[src/rtl/complex_add_pkg.sv]
// Shared constants and types for the complex adder: default lane width,
// operand packing offsets, saturation limits and the lane operation type.
package complex_add_pkg;

  // Default width of one real or imaginary component.
  localparam int unsigned DEFAULT_W = 16;

  // Packing of a complex word: {real[2W-1:W], imag[W-1:0]}.
  localparam int unsigned IM_LSB = 0;

  // The real field starts right above the imaginary field.
  function automatic int unsigned re_lsb(input int unsigned w);
    return w;
  endfunction

  // Saturation limits at the default width. Other widths build the same
  // pattern locally: 0111..1 for positive and 1000..0 for negative.
  localparam logic [DEFAULT_W-1:0] SAT_POS_DEFAULT = {1'b0, {(DEFAULT_W-1){1'b1}}};
  localparam logic [DEFAULT_W-1:0] SAT_NEG_DEFAULT = {1'b1, {(DEFAULT_W-1){1'b0}}};

  // Lane operation selected by the sub input.
  typedef enum logic {
    OP_ADD = 1'b0,
    OP_SUB = 1'b1
  } op_e;

  // Per-lane overflow flags, packed in the same {real, imag} order as data.
  typedef struct packed {
    logic re;
    logic im;
  } ovf_t;

endpackage : complex_add_pkg

[src/rtl/sat_addsub.sv]
// One signed lane: W-bit add or subtract through a W+1-bit sign-extended
// sum, overflow detection on the top two sum bits, optional saturation.
// Purely combinational; the parent registers the result.
module sat_addsub
  import complex_add_pkg::*;
#(
  parameter int unsigned W        = DEFAULT_W,
  parameter bit          SATURATE = 1'b1
) (
  input  logic [W-1:0] a_i,
  input  logic [W-1:0] b_i,
  input  op_e          op_i,
  output logic [W-1:0] y_o,
  output logic         ovf_o
);

  localparam logic [W-1:0] POS_LIMIT = {1'b0, {(W-1){1'b1}}};
  localparam logic [W-1:0] NEG_LIMIT = {1'b1, {(W-1){1'b0}}};
  localparam logic [W:0]   ONE       = {{W{1'b0}}, 1'b1};

  logic [W:0] a_ext;
  logic [W:0] b_ext;
  logic [W:0] b_opnd;
  logic [W:0] sum;

  // Sign-extend, negate b in the wide domain when subtracting (so the most
  // negative b becomes a representable +2^(W-1)), add, then clamp or wrap.
  always_comb begin
    // NOTE: every signal written here gets a value on every path before any
    // conditional override, which keeps this block free of inferred latches.
    a_ext  = {a_i[W-1], a_i};
    b_ext  = {b_i[W-1], b_i};
    b_opnd = b_ext;
    if (op_i == OP_SUB) begin
      b_opnd = ~b_ext + ONE;
    end
    sum   = a_ext + b_opnd;
    ovf_o = sum[W] ^ sum[W-1];
    y_o   = sum[W-1:0];
    if (SATURATE && ovf_o) begin
      // The extra top bit carries the true sign of the overflowed result.
      y_o = sum[W] ? NEG_LIMIT : POS_LIMIT;
    end
  end

endmodule : sat_addsub

[src/rtl/complex_add.sv]
// Registered complex adder/subtractor. Real and imaginary lanes are computed
// independently by two sat_addsub instances; results, overflow flags and the
// valid strobe are registered here, giving a fixed one-cycle latency.
module complex_add
  import complex_add_pkg::*;
#(
  parameter int unsigned W        = DEFAULT_W,
  parameter bit          SATURATE = 1'b1
) (
  input  logic           clk,
  input  logic           rst_n,
  input  logic           in_valid_i,
  input  logic           sub_i,
  input  logic [2*W-1:0] a_i,
  input  logic [2*W-1:0] b_i,
  output logic [2*W-1:0] y_o,
  output logic           out_valid_o,
  output logic [1:0]     ovf_o
);

  localparam int unsigned RE_LSB = re_lsb(W);

  op_e        op;
  logic [W-1:0] y_re;
  logic [W-1:0] y_im;
  logic         ovf_re;
  logic         ovf_im;

  logic [2*W-1:0] y_d, y_q;
  ovf_t           ovf_d, ovf_q;
  logic           out_valid_d, out_valid_q;

  assign op = op_e'(sub_i);

  sat_addsub #(
    .W        (W),
    .SATURATE (SATURATE)
  ) u_lane_re (
    .a_i   (a_i[RE_LSB +: W]),
    .b_i   (b_i[RE_LSB +: W]),
    .op_i  (op),
    .y_o   (y_re),
    .ovf_o (ovf_re)
  );

  sat_addsub #(
    .W        (W),
    .SATURATE (SATURATE)
  ) u_lane_im (
    .a_i   (a_i[IM_LSB +: W]),
    .b_i   (b_i[IM_LSB +: W]),
    .op_i  (op),
    .y_o   (y_im),
    .ovf_o (ovf_im)
  );

  // Capture a new result only on a valid beat; otherwise hold Y and OVF.
  always_comb begin
    y_d         = y_q;
    ovf_d       = ovf_q;
    out_valid_d = in_valid_i;
    if (in_valid_i) begin
      y_d[RE_LSB +: W] = y_re;
      y_d[IM_LSB +: W] = y_im;
      ovf_d.re         = ovf_re;
      ovf_d.im         = ovf_im;
    end
  end

  // Output registers; reset clears everything, dropping any in-flight beat.
  always_ff @(posedge clk or negedge rst_n) begin
    // NOTE: non-blocking assignments so every register samples the
    // pre-edge values, independent of statement order.
    if (!rst_n) begin
      y_q         <= '0;
      ovf_q       <= '0;
      out_valid_q <= 1'b0;
    end else begin
      y_q         <= y_d;
      ovf_q       <= ovf_d;
      out_valid_q <= out_valid_d;
    end
  end

  assign y_o         = y_q;
  assign ovf_o       = ovf_q;
  assign out_valid_o = out_valid_q;

endmodule : complex_add

[config.mk]
export PLATFORM = ihp-sg13g2
export DESIGN_NAME = complex_add
export DESIGN_NICKNAME = d
export VERILOG_FILES = /design/src/rtl/complex_add_pkg.sv /design/src/rtl/sat_addsub.sv /design/src/rtl/complex_add.sv
export SDC_FILE = /design/constraint.sdc
export NUM_CORES = 1
export LEC_CHECK = 0
export BUFFER_PORTS_ARGS = -buffer_cell sg13g2_buf_2
export CORE_MARGIN = 22
export CORE_UTILIZATION = 54
export CTS_BUF_LIST = sg13g2_buf_2
export CTS_CLUSTER_SIZE = 5
export DETAILED_ROUTE_END_ITERATION = 6
export GPL_ROUTABILITY_DRIVEN = 0
export PLACE_DENSITY = 0.84
export SLEW_MARGIN = 30
export SYNTH_ARGS = -nofsm -noshare
export SYNTH_HDL_FRONTEND = slang
export SYNTH_SLANG_ARGS = --single-unit
export TNS_END_PERCENT = 20
[constraint.sdc]
create_clock -name clk -period 2.6 [get_ports clk]
set_input_delay 0.26 -clock clk [delete_from_list [all_inputs] [get_ports clk]]
set_output_delay 0.26 -clock clk [all_outputs]
set_load 0.05 [all_outputs]
==> results of run 1 <==
layout make-up:
| type | count | area (um2) |
|---|---|---|
| clock inverters | 5 | 27.2 |
| clock buffers | 9 | 81.6 |
| repair buffers | 234 | 1980 |
| flip-flops and latches | 35 | 1710 |
| fillers | 830 | 5020 |
| inverters | 45 | 245 |
| multi-input cells | 569 | 6030 |
state kept, by name (all words and copies together) (netlist names):
| signal | count |
|---|---|
| ovf_o | 2 |
| y_o | 32 |
| out_valid_o | 1 |
through the flow:
step	TNS, ns	setup WS (ns)	instances
3_5_place_dp	-3.35	-0.193	847
3_3_place_gp	-0.776	-0.0651	847
2_1_floorplan	0	0.0290	701
5_1_grt	-2.80	-0.226	897
6_report	-0.968	-0.0875	897
4_1_cts	0	0.0465	861
routing by layer:
| metal | part of all wire, % | track usage [%] |
|---|---|---|
| Metal5 | 0 | 0 |
| Metal4 | 7.2 | 0.174 |
| Metal3 | 44 | 14.4 |
| Metal2 | 49 | 23.9 |
logic make-up after synthesis:
group | synth area share, %
and+or+nand+nor | 35.2
DFF | 20.2
xor gates and xnor gates | 12.9
buffers and inverters | 9.47
muxes | 2.14
AOI/OAI and AO/OA | 20.0
cells in the final DEF, fill, tap and decap left out:
cell type / instances
nor2b_1: 32
nand3_1: 29
buf_2: 119
buf_1: 117
nor4_2: 9
nor3_2: 3
or2_1: 12
nand2b_1: 19
xnor2_1: 51
nand4_1: 15
a21oi_2: 1
and3_1: 4
xor2_1: 24
dfrbpq_1: 35
buf_4: 4
nor2_1: 56
o21ai_1: 56
and4_1: 5
a22oi_1: 14
nand3b_1: 7
nor3_1: 15
or4_1: 9
nor2_2: 2
or3_1: 9
and2_1: 19
nor4_1: 18
buf_8: 3
nand2_1: 59
a21oi_1: 51
a21o_1: 8
a221oi_1: 31
mux2_1: 10
inv_1: 50
a21o_2: 1
repair_timing:
item	CTS	global route
setup buffers	0	39
hold endpoints to repair	0	0
setup endpoints to repair	0	30
hold buffers	0	0
gates resized for setup	0	15
final timing paths:
| path | to | depth (start not counted) |
|---|---|---|
| setup / recovery | y_o[19]$_DFFE_PN0P_ | 15 |
| hold / removal | out_valid_o$_DFF_PN0_ | 1 |
| setup reg to reg | y_o[13]$_DFFE_PN0P_ | 2 |
| hold reg to reg | y_o[25]$_DFFE_PN0P_ | 2 |
| max in group asynchronous | y_o[25]$_DFFE_PN0P_ | 3 |
| min in group asynchronous | y_o[11]$_DFFE_PN0P_ | 2 |
power groups by stage:
stage          Sequential, W  Clock, W  Combinational [W]
6_report            0.000969  0.000193            0.00116
4_1_cts             0.000970  0.000196            0.00110
2_1_floorplan        0.00123         0           0.000525
3_5_place_dp        0.000980         0            0.00110
5_1_grt             0.000980  0.000216            0.00125
3_3_place_gp        0.000974         0            0.00106
worst max-delay path, stage by stage:
cell and delay (ns):
buf_8 0.06, or4_1 0.28, o21ai_1 0.21, xor2_1 0.24
o21ai_1 0.13, a21o_2 0.18, a221oi_1 0.34, nor4_2 0.15
or3_1 0.24, nor4_2 0.12, nor4_2 0.07, buf_2 0.11
o21ai_1 0.17, buf_4 0.18, o21ai_1 0.08
==> flow_metrics.env, run 1 <==
export IMPL_status="finished with violations"
export IMPL_violations="negative setup slack"
export IMPL_fin_crit_sh_pct=103
export IMPL_wl_metal4_mm=1.56
export IMPL_antenna_left=0
export IMPL_internal_power_w=0.00141
export IMPL_cp_end_kind="flip-flop"
export IMPL_drt_iter0_markers=431
export IMPL_grt_max_degree=9
export IMPL_antenna_found_initial=0
export IMPL_core_area_um2=15100
export IMPL_wl_metal2_mm=10.6
export IMPL_timing_rr_start="y_o[13]$_DFFE_PN0P_"
export IMPL_fp_dieH_um=169
export IMPL_pwr_share_clk_pct=8.3
export IMPL_slew_viol_final=0
export IMPL_ys_flop_type="dfrbpq_1"
export IMPL_r2r_setup_slack_ns=2.06
export IMPL_relSlewSlack_pct=85.1
export IMPL_first_pass_iters=4
export IMPL_synth_seq_area_share_pct=20.2
export IMPL_synth_seq_cells=35
export IMPL_clockRootBuffer="buf_2"
export IMPL_wl_metal3_mm=9.44
export IMPL_cp_data_arrival_time_ns=2.80
export IMPL_fin_util_pct=66.8
export IMPL_diodes=0
export IMPL_finalHoldViolations=0
export IMPL_hp_class="primary input to flip-flop"
export IMPL_vias_per_cell=6.48
export IMPL_wl_mm=21.6
export IMPL_clock_latency_ns=0.23
export IMPL_post_dp_hpwl_mm=17.2
export IMPL_clock_skew_final_ns=0
export IMPL_maxCapViolations=0
export IMPL_syn_to_final_growth_pct=19.0
export IMPL_p_leak_nw=359
export IMPL_synth_cell_types=32
export IMPL_layout_setup_ws_ns=-0.0875
export IMPL_syn_inst=701
export IMPL_ir_drop_mv=8.52
export IMPL_start_util_pct=56.1
export IMPL_htree_num_levels=3
export IMPL_die_area_um2=28600
export IMPL_netSwitchingPower_w=0.000909
export IMPL_clock_path_buffers=2
export IMPL_grt_use_total_pct=9.35
export IMPL_die_w_um=169
export IMPL_grt_pass1_wl_mm=32.1
export IMPL_grt_overflow=0
export IMPL_syn_num_nets=769
export IMPL_power_switching_share_pct=39.2
export IMPL_fin_area_um2=10100
export IMPL_clkTransAtPathRegs_ns=0.05
export IMPL_vias=5817
export IMPL_syn_area_per_cell_um2=12.1
export IMPL_yosysWarnings=1
export IMPL_rows=32
export IMPL_n_tap_cell=0
export IMPL_syn_cell_area_um2=8470
export IMPL_pin_count=103
export IMPL_worstHoldStart="in_valid_i"
export IMPL_clock_sinks=35
export IMPL_crit_fanout=8
export IMPL_required_ns=2.71
export IMPL_yosysTopAreaCell="dfrbpq_1"
export IMPL_ys_top_cells_by_count="nand2_1 (59), nor2_1 (58), o21ai_1 (56), a21oi_1 (52), xnor2_1 (51)"
export IMPL_worst_slew_pin_slew_ns=0.374
export IMPL_synthTopCellsByArea="dfrbpq_1 (20%), xnor2_1 (8.7%), o21ai_1 (6.0%)"
export IMPL_hold_slack_ns=0.169
export IMPL_tritoncts="built"
export IMPL_grt_pass1_vias=5361
export IMPL_synth_top_area_share_pct=20.2
export IMPL_min_period_ns=2.69
export IMPL_wl_per_cell_um=24.1
export IMPL_max_freq_mhz=372
export IMPL_total_power_w=0.00232
export IMPL_drive_gt1_share_pct=15.8
export IMPL_critPathLaunch="b_i[19]"
export IMPL_layout_nets=962
export IMPL_crit_type="primary input to flip-flop"
export IMPL_cts_buffers=9
export IMPL_pwr_share_seq_pct=41.8
export IMPL_drc=0
export IMPL_p_comb_share_pct=49.9
export IMPL_drv_fanout=0
export IMPL_port_buffer_count=102
export IMPL_yosysMostFrequentCell="nand2_1"
export IMPL_place_area_um2=9570
export IMPL_power_density_nw_per_um2=230
export IMPL_cp_start_kind="primary input"
export IMPL_setup_viol=14
(Power assumes the default switching activity.)
==> inputs of run 2 (changes only) <==
==> constraint.sdc (replaced) <==
create_clock -name clk -period 2.6 [get_ports clk]
set_input_delay 0.52 -clock clk [delete_from_list [all_inputs] [get_ports clk]]
set_output_delay 0.52 -clock clk [all_outputs]
set_load 0.05 [all_outputs]
==> run 2 against run 1 <==
The flow still finishes with violations (negative setup slack). Sequential power about the same. Utilization up 6.6 points. Register-to-register slack worse by 0.02 ns. Setup slack worse by 0.024 ns. Hold slack better by 0.12 ns. Non-clock buffer count up 97. Total power up 4.1%. Critical endpoint is now y_o[16]$_DFFE_PN0P_. Highest routed layer is now Metal5.
==> flow_metrics.env, run 2 (synthesis results as in run 1) <==
export IMPL_post_dp_hpwl_mm=18.4
export IMPL_crit_fanout=8
export IMPL_wl_metal2_mm=11.6
export IMPL_max_freq_mhz=369
export IMPL_setup_viol=16
export IMPL_wl_metal4_mm=2.04
export IMPL_p_leak_nw=324
export IMPL_grt_pass1_wl_mm=35.8
export IMPL_critPathLaunch="b_i[16]"
export IMPL_clock_skew_final_ns=0
export IMPL_reg2reg_to="y_o[4]$_DFFE_PN0P_"
export IMPL_stdcell_count=994
export IMPL_fin_util_pct=73.4
export IMPL_die_w_um=169
export IMPL_syn_to_final_growth_pct=30.8
export IMPL_cp_data_arrival_time_ns=2.85
export IMPL_diodes=0
export IMPL_place_inst=944
export IMPL_layout_nets=1059
export IMPL_crit_type="primary input to flip-flop"
export IMPL_fp_dieH_um=169
export IMPL_rsz0062_at_grt="yes"
export IMPL_violations="negative setup slack"
export IMPL_clockRootBuffer="buf_2"
export IMPL_clkTransAtPathRegs_ns=0.06
export IMPL_hold_slack_ns=0.293
export IMPL_clock_sinks=35
export IMPL_antenna_found_initial=0
export IMPL_worstHoldStart="y_o[24]$_DFFE_PN0P_"
export IMPL_grt_overflow=0
export IMPL_layout_setup_ws_ns=-0.111
export IMPL_slew_viol_final=0
export IMPL_cp_start_kind="primary input"
export IMPL_core_area_um2=15100
export IMPL_clock_path_buffers=2
export IMPL_maxCapViolations=0
export IMPL_tritoncts="built"
export IMPL_clock_latency_ns=0.24
export IMPL_status="finished with violations"
export IMPL_die_area_um2=28600
export IMPL_vias=6256
export IMPL_wl_per_cell_um=23.5
export IMPL_total_power_w=0.00241
export IMPL_relSlewSlack_pct=85.9
export IMPL_htree_num_levels=3
export IMPL_grt_use_total_pct=10.4
export IMPL_drv_fanout=0
export IMPL_hold_path_endpoint="y_o[24]$_DFFE_PN0P_"
export IMPL_start_util_pct=56.1
export IMPL_r2r_setup_slack_ns=2.04
export IMPL_min_period_ns=2.71
export IMPL_final_common_cell="buf_1"
export IMPL_whs_path_depth=2
export IMPL_grt_pass1_vias=5917
export IMPL_required_ns=2.74
export IMPL_ir_drop_mv=7.88
export IMPL_wl_mm=23.4
export IMPL_rows=32
export IMPL_drt_iter0_markers=511
export IMPL_port_buffer_count=102
export IMPL_final_fill_count=721
export IMPL_antenna_left=0
export IMPL_first_pass_iters=5
export IMPL_vias_per_cell=6.29
export IMPL_cts_buffers=9
export IMPL_reg2reg_depth=2
export IMPL_drc=0
export IMPL_pin_count=103
export IMPL_drive_gt1_share_pct=19.3
export IMPL_grt_max_degree=9
export IMPL_final_cell_mix="buf_1 (183), buf_2 (141), nand2_1 (59)"
export IMPL_largest_reg_flops=32
export IMPL_hp_class="flip-flop to flip-flop"
export IMPL_power_density_nw_per_um2=218
export IMPL_wl_metal3_mm=9.74
export IMPL_cp_end_kind="flip-flop"
export IMPL_worst_slew_pin_slew_ns=0.353
export IMPL_n_tap_cell=0
export IMPL_timing_rr_start="y_o[4]$_DFFE_PN0P_"
export IMPL_fin_crit_sh_pct=104
export IMPL_finalHoldViolations=0
-- run 2: changes by cell type in the layout (fill, tap and decap cells not counted), moves of 2 or more --
cell and delta:
buf_1 +66, buf_2 +22, a21oi_1 -9, a21oi_2 +9
buf_4 +4, buf_8 +4, nor4_1 -4, nor4_2 +4
nor3_1 -2, nor3_2 +2
-- run 2: critical path: stages --
cell	delay, ns
buf_16	0.06
or4_1	0.23
buf_1	0.10
buf_2	0.09
buf_1	0.07
nor4_1	0.16
nor4_1	0.10
a22oi_1	0.15
buf_1	0.14
a221oi_1	0.11
buf_1	0.13
nor4_2	0.15
a21oi_1	0.10
a221oi_1	0.17
nand4_1	0.17
buf_2	0.14
buf_4	0.11
a22oi_1	0.10
o21ai_1	0.07
-- run 2: final cells by class --
type,instances,area (um2),share of cell area (%)
multi-input combinational,569,6150,55.6
clock buffer,9,81.6,0.737
clock inverter,5,27.2,0.246
inverter,45,247,2.23
timing repair buffer,331,2850,25.8
sequential,35,1710,15.5
-- run 2: routing by layer --
metal | part of all wire, % | GRT usage, %
Metal2 | 50 | 27.0
Metal3 | 42 | 15.4
Metal4 | 8.7 | 0.712
Metal5 | 0.0086 | 0
-- run 2: worst max path at each step --
stage	cells past startpoint	to	slack, ns
2_1_floorplan	17	y_o[16]$_DFFE_PN0P_	-0.23
3_3_place_gp	16	y_o[16]$_DFFE_PN0P_	-0.18
3_5_place_dp	16	y_o[17]$_DFFE_PN0P_	-0.31
4_1_cts	17	y_o[17]$_DFFE_PN0P_	0.0005
5_1_grt	19	y_o[16]$_DFFE_PN0P_	-0.23
6_report	19	y_o[16]$_DFFE_PN0P_	-0.11
-- run 2: timing repair --
action | in CTS | in global routing
hold buffers | 0 | 0
resized for setup | 11 | 49
setup endpoints to repair | 15 | 34
setup buffers | 27 | 17
pin swaps | 14 | 50
-- run 2: through the flow --
step	setup TNS, ns	instance area [um2]	worst slack (ns)
detailed placement	-8.00	10300	-0.307
floorplan	-5.65	8470	-0.231
global placement	-4.90	10300	-0.180
finish	-1.30	11100	-0.111
CTS	0	10700	0.000548
global route	-3.39	11100	-0.230
-- run 2: report_power, final --
group	internal [W]	total, W	switching [W]
clock	0.0000737	0.000197	0.000123
combinational	0.000475	0.00125	0.000775
sequential	0.000918	0.000967	0.0000494
total	0.00147	0.00241	0.000947
==> inputs of run 3 (changes only) <==
- ABC_AREA: not set -> 1
- CORE_UTILIZATION: 54 -> 51
==> run 3 against run 2 <==
The flow still finishes with violations (negative setup slack). Utilization grew 2.3 points. Sequential cell count unchanged. Sequential share of layout area grew 4.1 points.
==> flow_metrics.env, run 3 <==
export IMPL_status="finished with violations"
export IMPL_violations="negative setup slack"
export IMPL_tritoncts="built"
export IMPL_first_pass_iters=5
export IMPL_critPathSlowestCell="xnor2_1"
export IMPL_pin_count=103
export IMPL_clockRootBuffer="buf_2"
export IMPL_worst_slew_pin_slew_ns=0.244
export IMPL_final_common_cell="buf_1"
export IMPL_yosysMostFrequentCell="nand2_1"
export IMPL_place_area_um2=7960
export IMPL_drive_gt1_share_pct=29.0
export IMPL_finalHoldViolations=0
export IMPL_ys_top_cells_by_count="nand2_1 (116), inv_1 (65), nor2_1 (53), a21oi_1 (47), xnor2_1 (36)"
export IMPL_fin_area_um2=8760
export IMPL_syn_cell_area_um2=6170
export IMPL_wl_mm=16.2
export IMPL_vias_per_cell=5.27
export IMPL_synthTopCellsByArea="dfrbpq_1 (28%), nand2_1 (14%), xnor2_1 (8.5%)"
export IMPL_grt_use_total_pct=8.34
export IMPL_die_w_um=154
export IMPL_syn_to_final_growth_pct=42.1
export IMPL_clkTransAtPathRegs_ns=0.06
export IMPL_syn_inst=527
export IMPL_setup_viol=30
export IMPL_cts_buffers=9
export IMPL_max_stage_delay_ns=0.14
export IMPL_power_density_nw_per_um2=268
export IMPL_yosysTopAreaCell="dfrbpq_1"
export IMPL_slew_viol_final=0
export IMPL_synth_top_area_share_pct=27.8
export IMPL_fin_crit_sh_pct=103
export IMPL_path_delay_family="simple AND/OR/NAND/NOR gates"
export IMPL_relSlewSlack_pct=90.3
export IMPL_syn_area_per_cell_um2=11.7
export IMPL_core_area_um2=11600
export IMPL_cp_end_kind="flip-flop"
export IMPL_synth_seq_area_share_pct=27.8
export IMPL_grt_max_degree=9
export IMPL_layout_setup_ws_ns=-0.0813
export IMPL_p_leak_nw=240
export IMPL_power_switching_share_pct=38.3
export IMPL_yosysWarnings=1
export IMPL_grt_pass1_vias=3960
export IMPL_hp_class="flip-flop to flip-flop"
export IMPL_n_tap_cell=0
export IMPL_rows=28
export IMPL_synth_seq_cells=35
export IMPL_clock_path_buffers=2
export IMPL_min_period_ns=2.68
export IMPL_synth_xor_area_share_pct=12.7
export IMPL_port_buffer_count=102
export IMPL_cp_common_cell="nand3_1"
export IMPL_wl_per_cell_um=20.1
export IMPL_post_dp_hpwl_mm=12.6
export IMPL_synth_comb_area_leader="simple AND/OR/NAND/NOR gates"
export IMPL_antenna_found_initial=0
export IMPL_clock_latency_ns=0.24
export IMPL_maxCapViolations=0
export IMPL_required_ns=2.71
export IMPL_final_fill_count=539
export IMPL_final_cell_mix="buf_1 (161), buf_2 (115), nand2_1 (92)"
export IMPL_syn_num_nets=595
export IMPL_synth_cell_types=29
export IMPL_antenna_left=0
export IMPL_grt_pass1_wl_mm=23.2
export IMPL_netSwitchingPower_w=0.000898
export IMPL_drv_fanout=0
export IMPL_layout_nets=872
export IMPL_start_util_pct=53.2
export IMPL_grt_overflow=0
export IMPL_crit_fanout=8
export IMPL_total_power_w=0.00235
export IMPL_synthMuxAreaShare_pct=0
export IMPL_p_comb_share_pct=49.4
export IMPL_ctsHoldBuffers=0
export IMPL_pwr_share_seq_pct=42.0
export IMPL_vias=4251
export IMPL_max_freq_mhz=373
export IMPL_drc=0
export IMPL_ys_flop_type="dfrbpq_1"
export IMPL_htree_num_levels=3
export IMPL_pwr_share_clk_pct=8.6
export IMPL_largest_reg_flops=32
export IMPL_rsz0062_at_grt="yes"
export IMPL_cp_data_arrival_time_ns=2.79
export IMPL_fp_dieH_um=154
export IMPL_synth_compound_area_share_pct=12.2
export IMPL_diodes=0
export IMPL_die_area_um2=23700
export IMPL_cp_start_kind="primary input"
export IMPL_crit_type="primary input to flip-flop"
export IMPL_drt_iter0_markers=303
export IMPL_ir_drop_mv=5.85
export IMPL_synth_simple_area_share_pct=38.1
export IMPL_internal_power_w=0.00145
export IMPL_clock_sinks=35
export IMPL_clock_skew_final_ns=0
export IMPL_path_buf_inv=5
==> run 3: changes by cell type after synthesis, moves of 10 or more <==
| cell | change |
|---|---|
| buf_1 | -24 |
| nand4_1 | -14 |
| a221oi_1 | -30 |
| and2_1 | -18 |
| nand2_2 | +29 |
| inv_1 | +20 |
| xnor2_1 | -15 |
| nand2_1 | +57 |
| nor3_1 | -17 |
| o21ai_1 | -46 |
| nor2b_1 | -10 |
| mux2_1 | -10 |
| nor4_1 | -23 |
==> run 3: final timing paths <==
check,from,end,cells past startpoint,slack (ns)
max,sub_i,y_o[22]$_DFFE_PN0P_,25,-0.08
min,y_o[31]$_DFFE_PN0P_,y_o[31]$_DFFE_PN0P_,2,0.30
max reg2reg,ovf_o[0]$_DFFE_PN0P_,ovf_o[0]$_DFFE_PN0P_,3,2.08
min reg2reg,y_o[31]$_DFFE_PN0P_,y_o[31]$_DFFE_PN0P_,2,0.30
max in group asynchronous,rst_n,y_o[3]$_DFFE_PN0P_,3,1.54
min in group asynchronous,rst_n,y_o[24]$_DFFE_PN0P_,1,0.49
==> run 3: repair_timing <==
action	4_1_cts	5_1_grt
pin swaps	1	39
gates resized for setup	0	81
setup buffers	1	36
endpoints found under the setup margin	4	33
==> run 3: tightest hold or removal path, cell delays in order (launching register included) <==
cell,delay (ns)
dfrbpq_1,0.19
inv_1,0.03
o21ai_1,0.05
==> run 3: power groups by stage <==
| stage | Clock (W) | Sequential, W | Combinational, W |
|---|---|---|---|
| 2_1_floorplan | 0 | 0.00125 | 0.000422 |
| 3_3_place_gp | 0 | 0.000991 | 0.00101 |
| 3_5_place_dp | 0 | 0.000995 | 0.00104 |
| 4_1_cts | 0.000204 | 0.000985 | 0.00104 |
| 5_1_grt | 0.000224 | 0.000993 | 0.00125 |
| 6_report | 0.000201 | 0.000985 | 0.00116 |
==> run 3: layout make-up <==
type / instances / area (um2) / area share (%)
Timing Repair Buffer: 279 / 2460 / 28.0
Sequential cell: 35 / 1710 / 19.6
Clock buffer: 9 / 81.6 / 0.932
Clock inverter: 5 / 27.2 / 0.311
Inverter: 69 / 408 / 4.66
Multi-Input combinational cell: 410 / 4070 / 46.5
==> run 3: routing by layer <==
metal / global-route usage [%] / vias to the layer above / wire length [um]
Metal3: 11.7 / 146 / 6040
Metal2: 22.9 / 1884 / 9360
Metal5: 0 / - / 0
Metal1: - / 2221 / -
Metal4: 0.214 / 0 / 817
==> run 3: cell families after synthesis <==
kind of cell           count (synthesis)
AND/OR/NAND/NOR                      280
AO/OA/AOI/OAI                         76
XOR/XNOR                              54
flip-flops                            35
buffers and inverters                 82
==> run 3: per-stage QoR <==
stage / setup TNS (ns) / utilization [%] / hold slack (ns) / instances / worst slack, ns
CTS: 0 / 69.7 / 0.301 / 771 / 0.00204
finish: -1.35 / 75.6 / 0.296 / 807 / -0.0813
global placement: -2.59 / 68.7 / 0.284 / 756 / -0.120
detailed placement: -6.27 / 68.7 / 0.284 / 756 / -0.248
global route: -8.18 / 75.6 / 0.313 / 807 / -0.306
floorplan: 0 / - / 0.416 / 527 / 0.0214
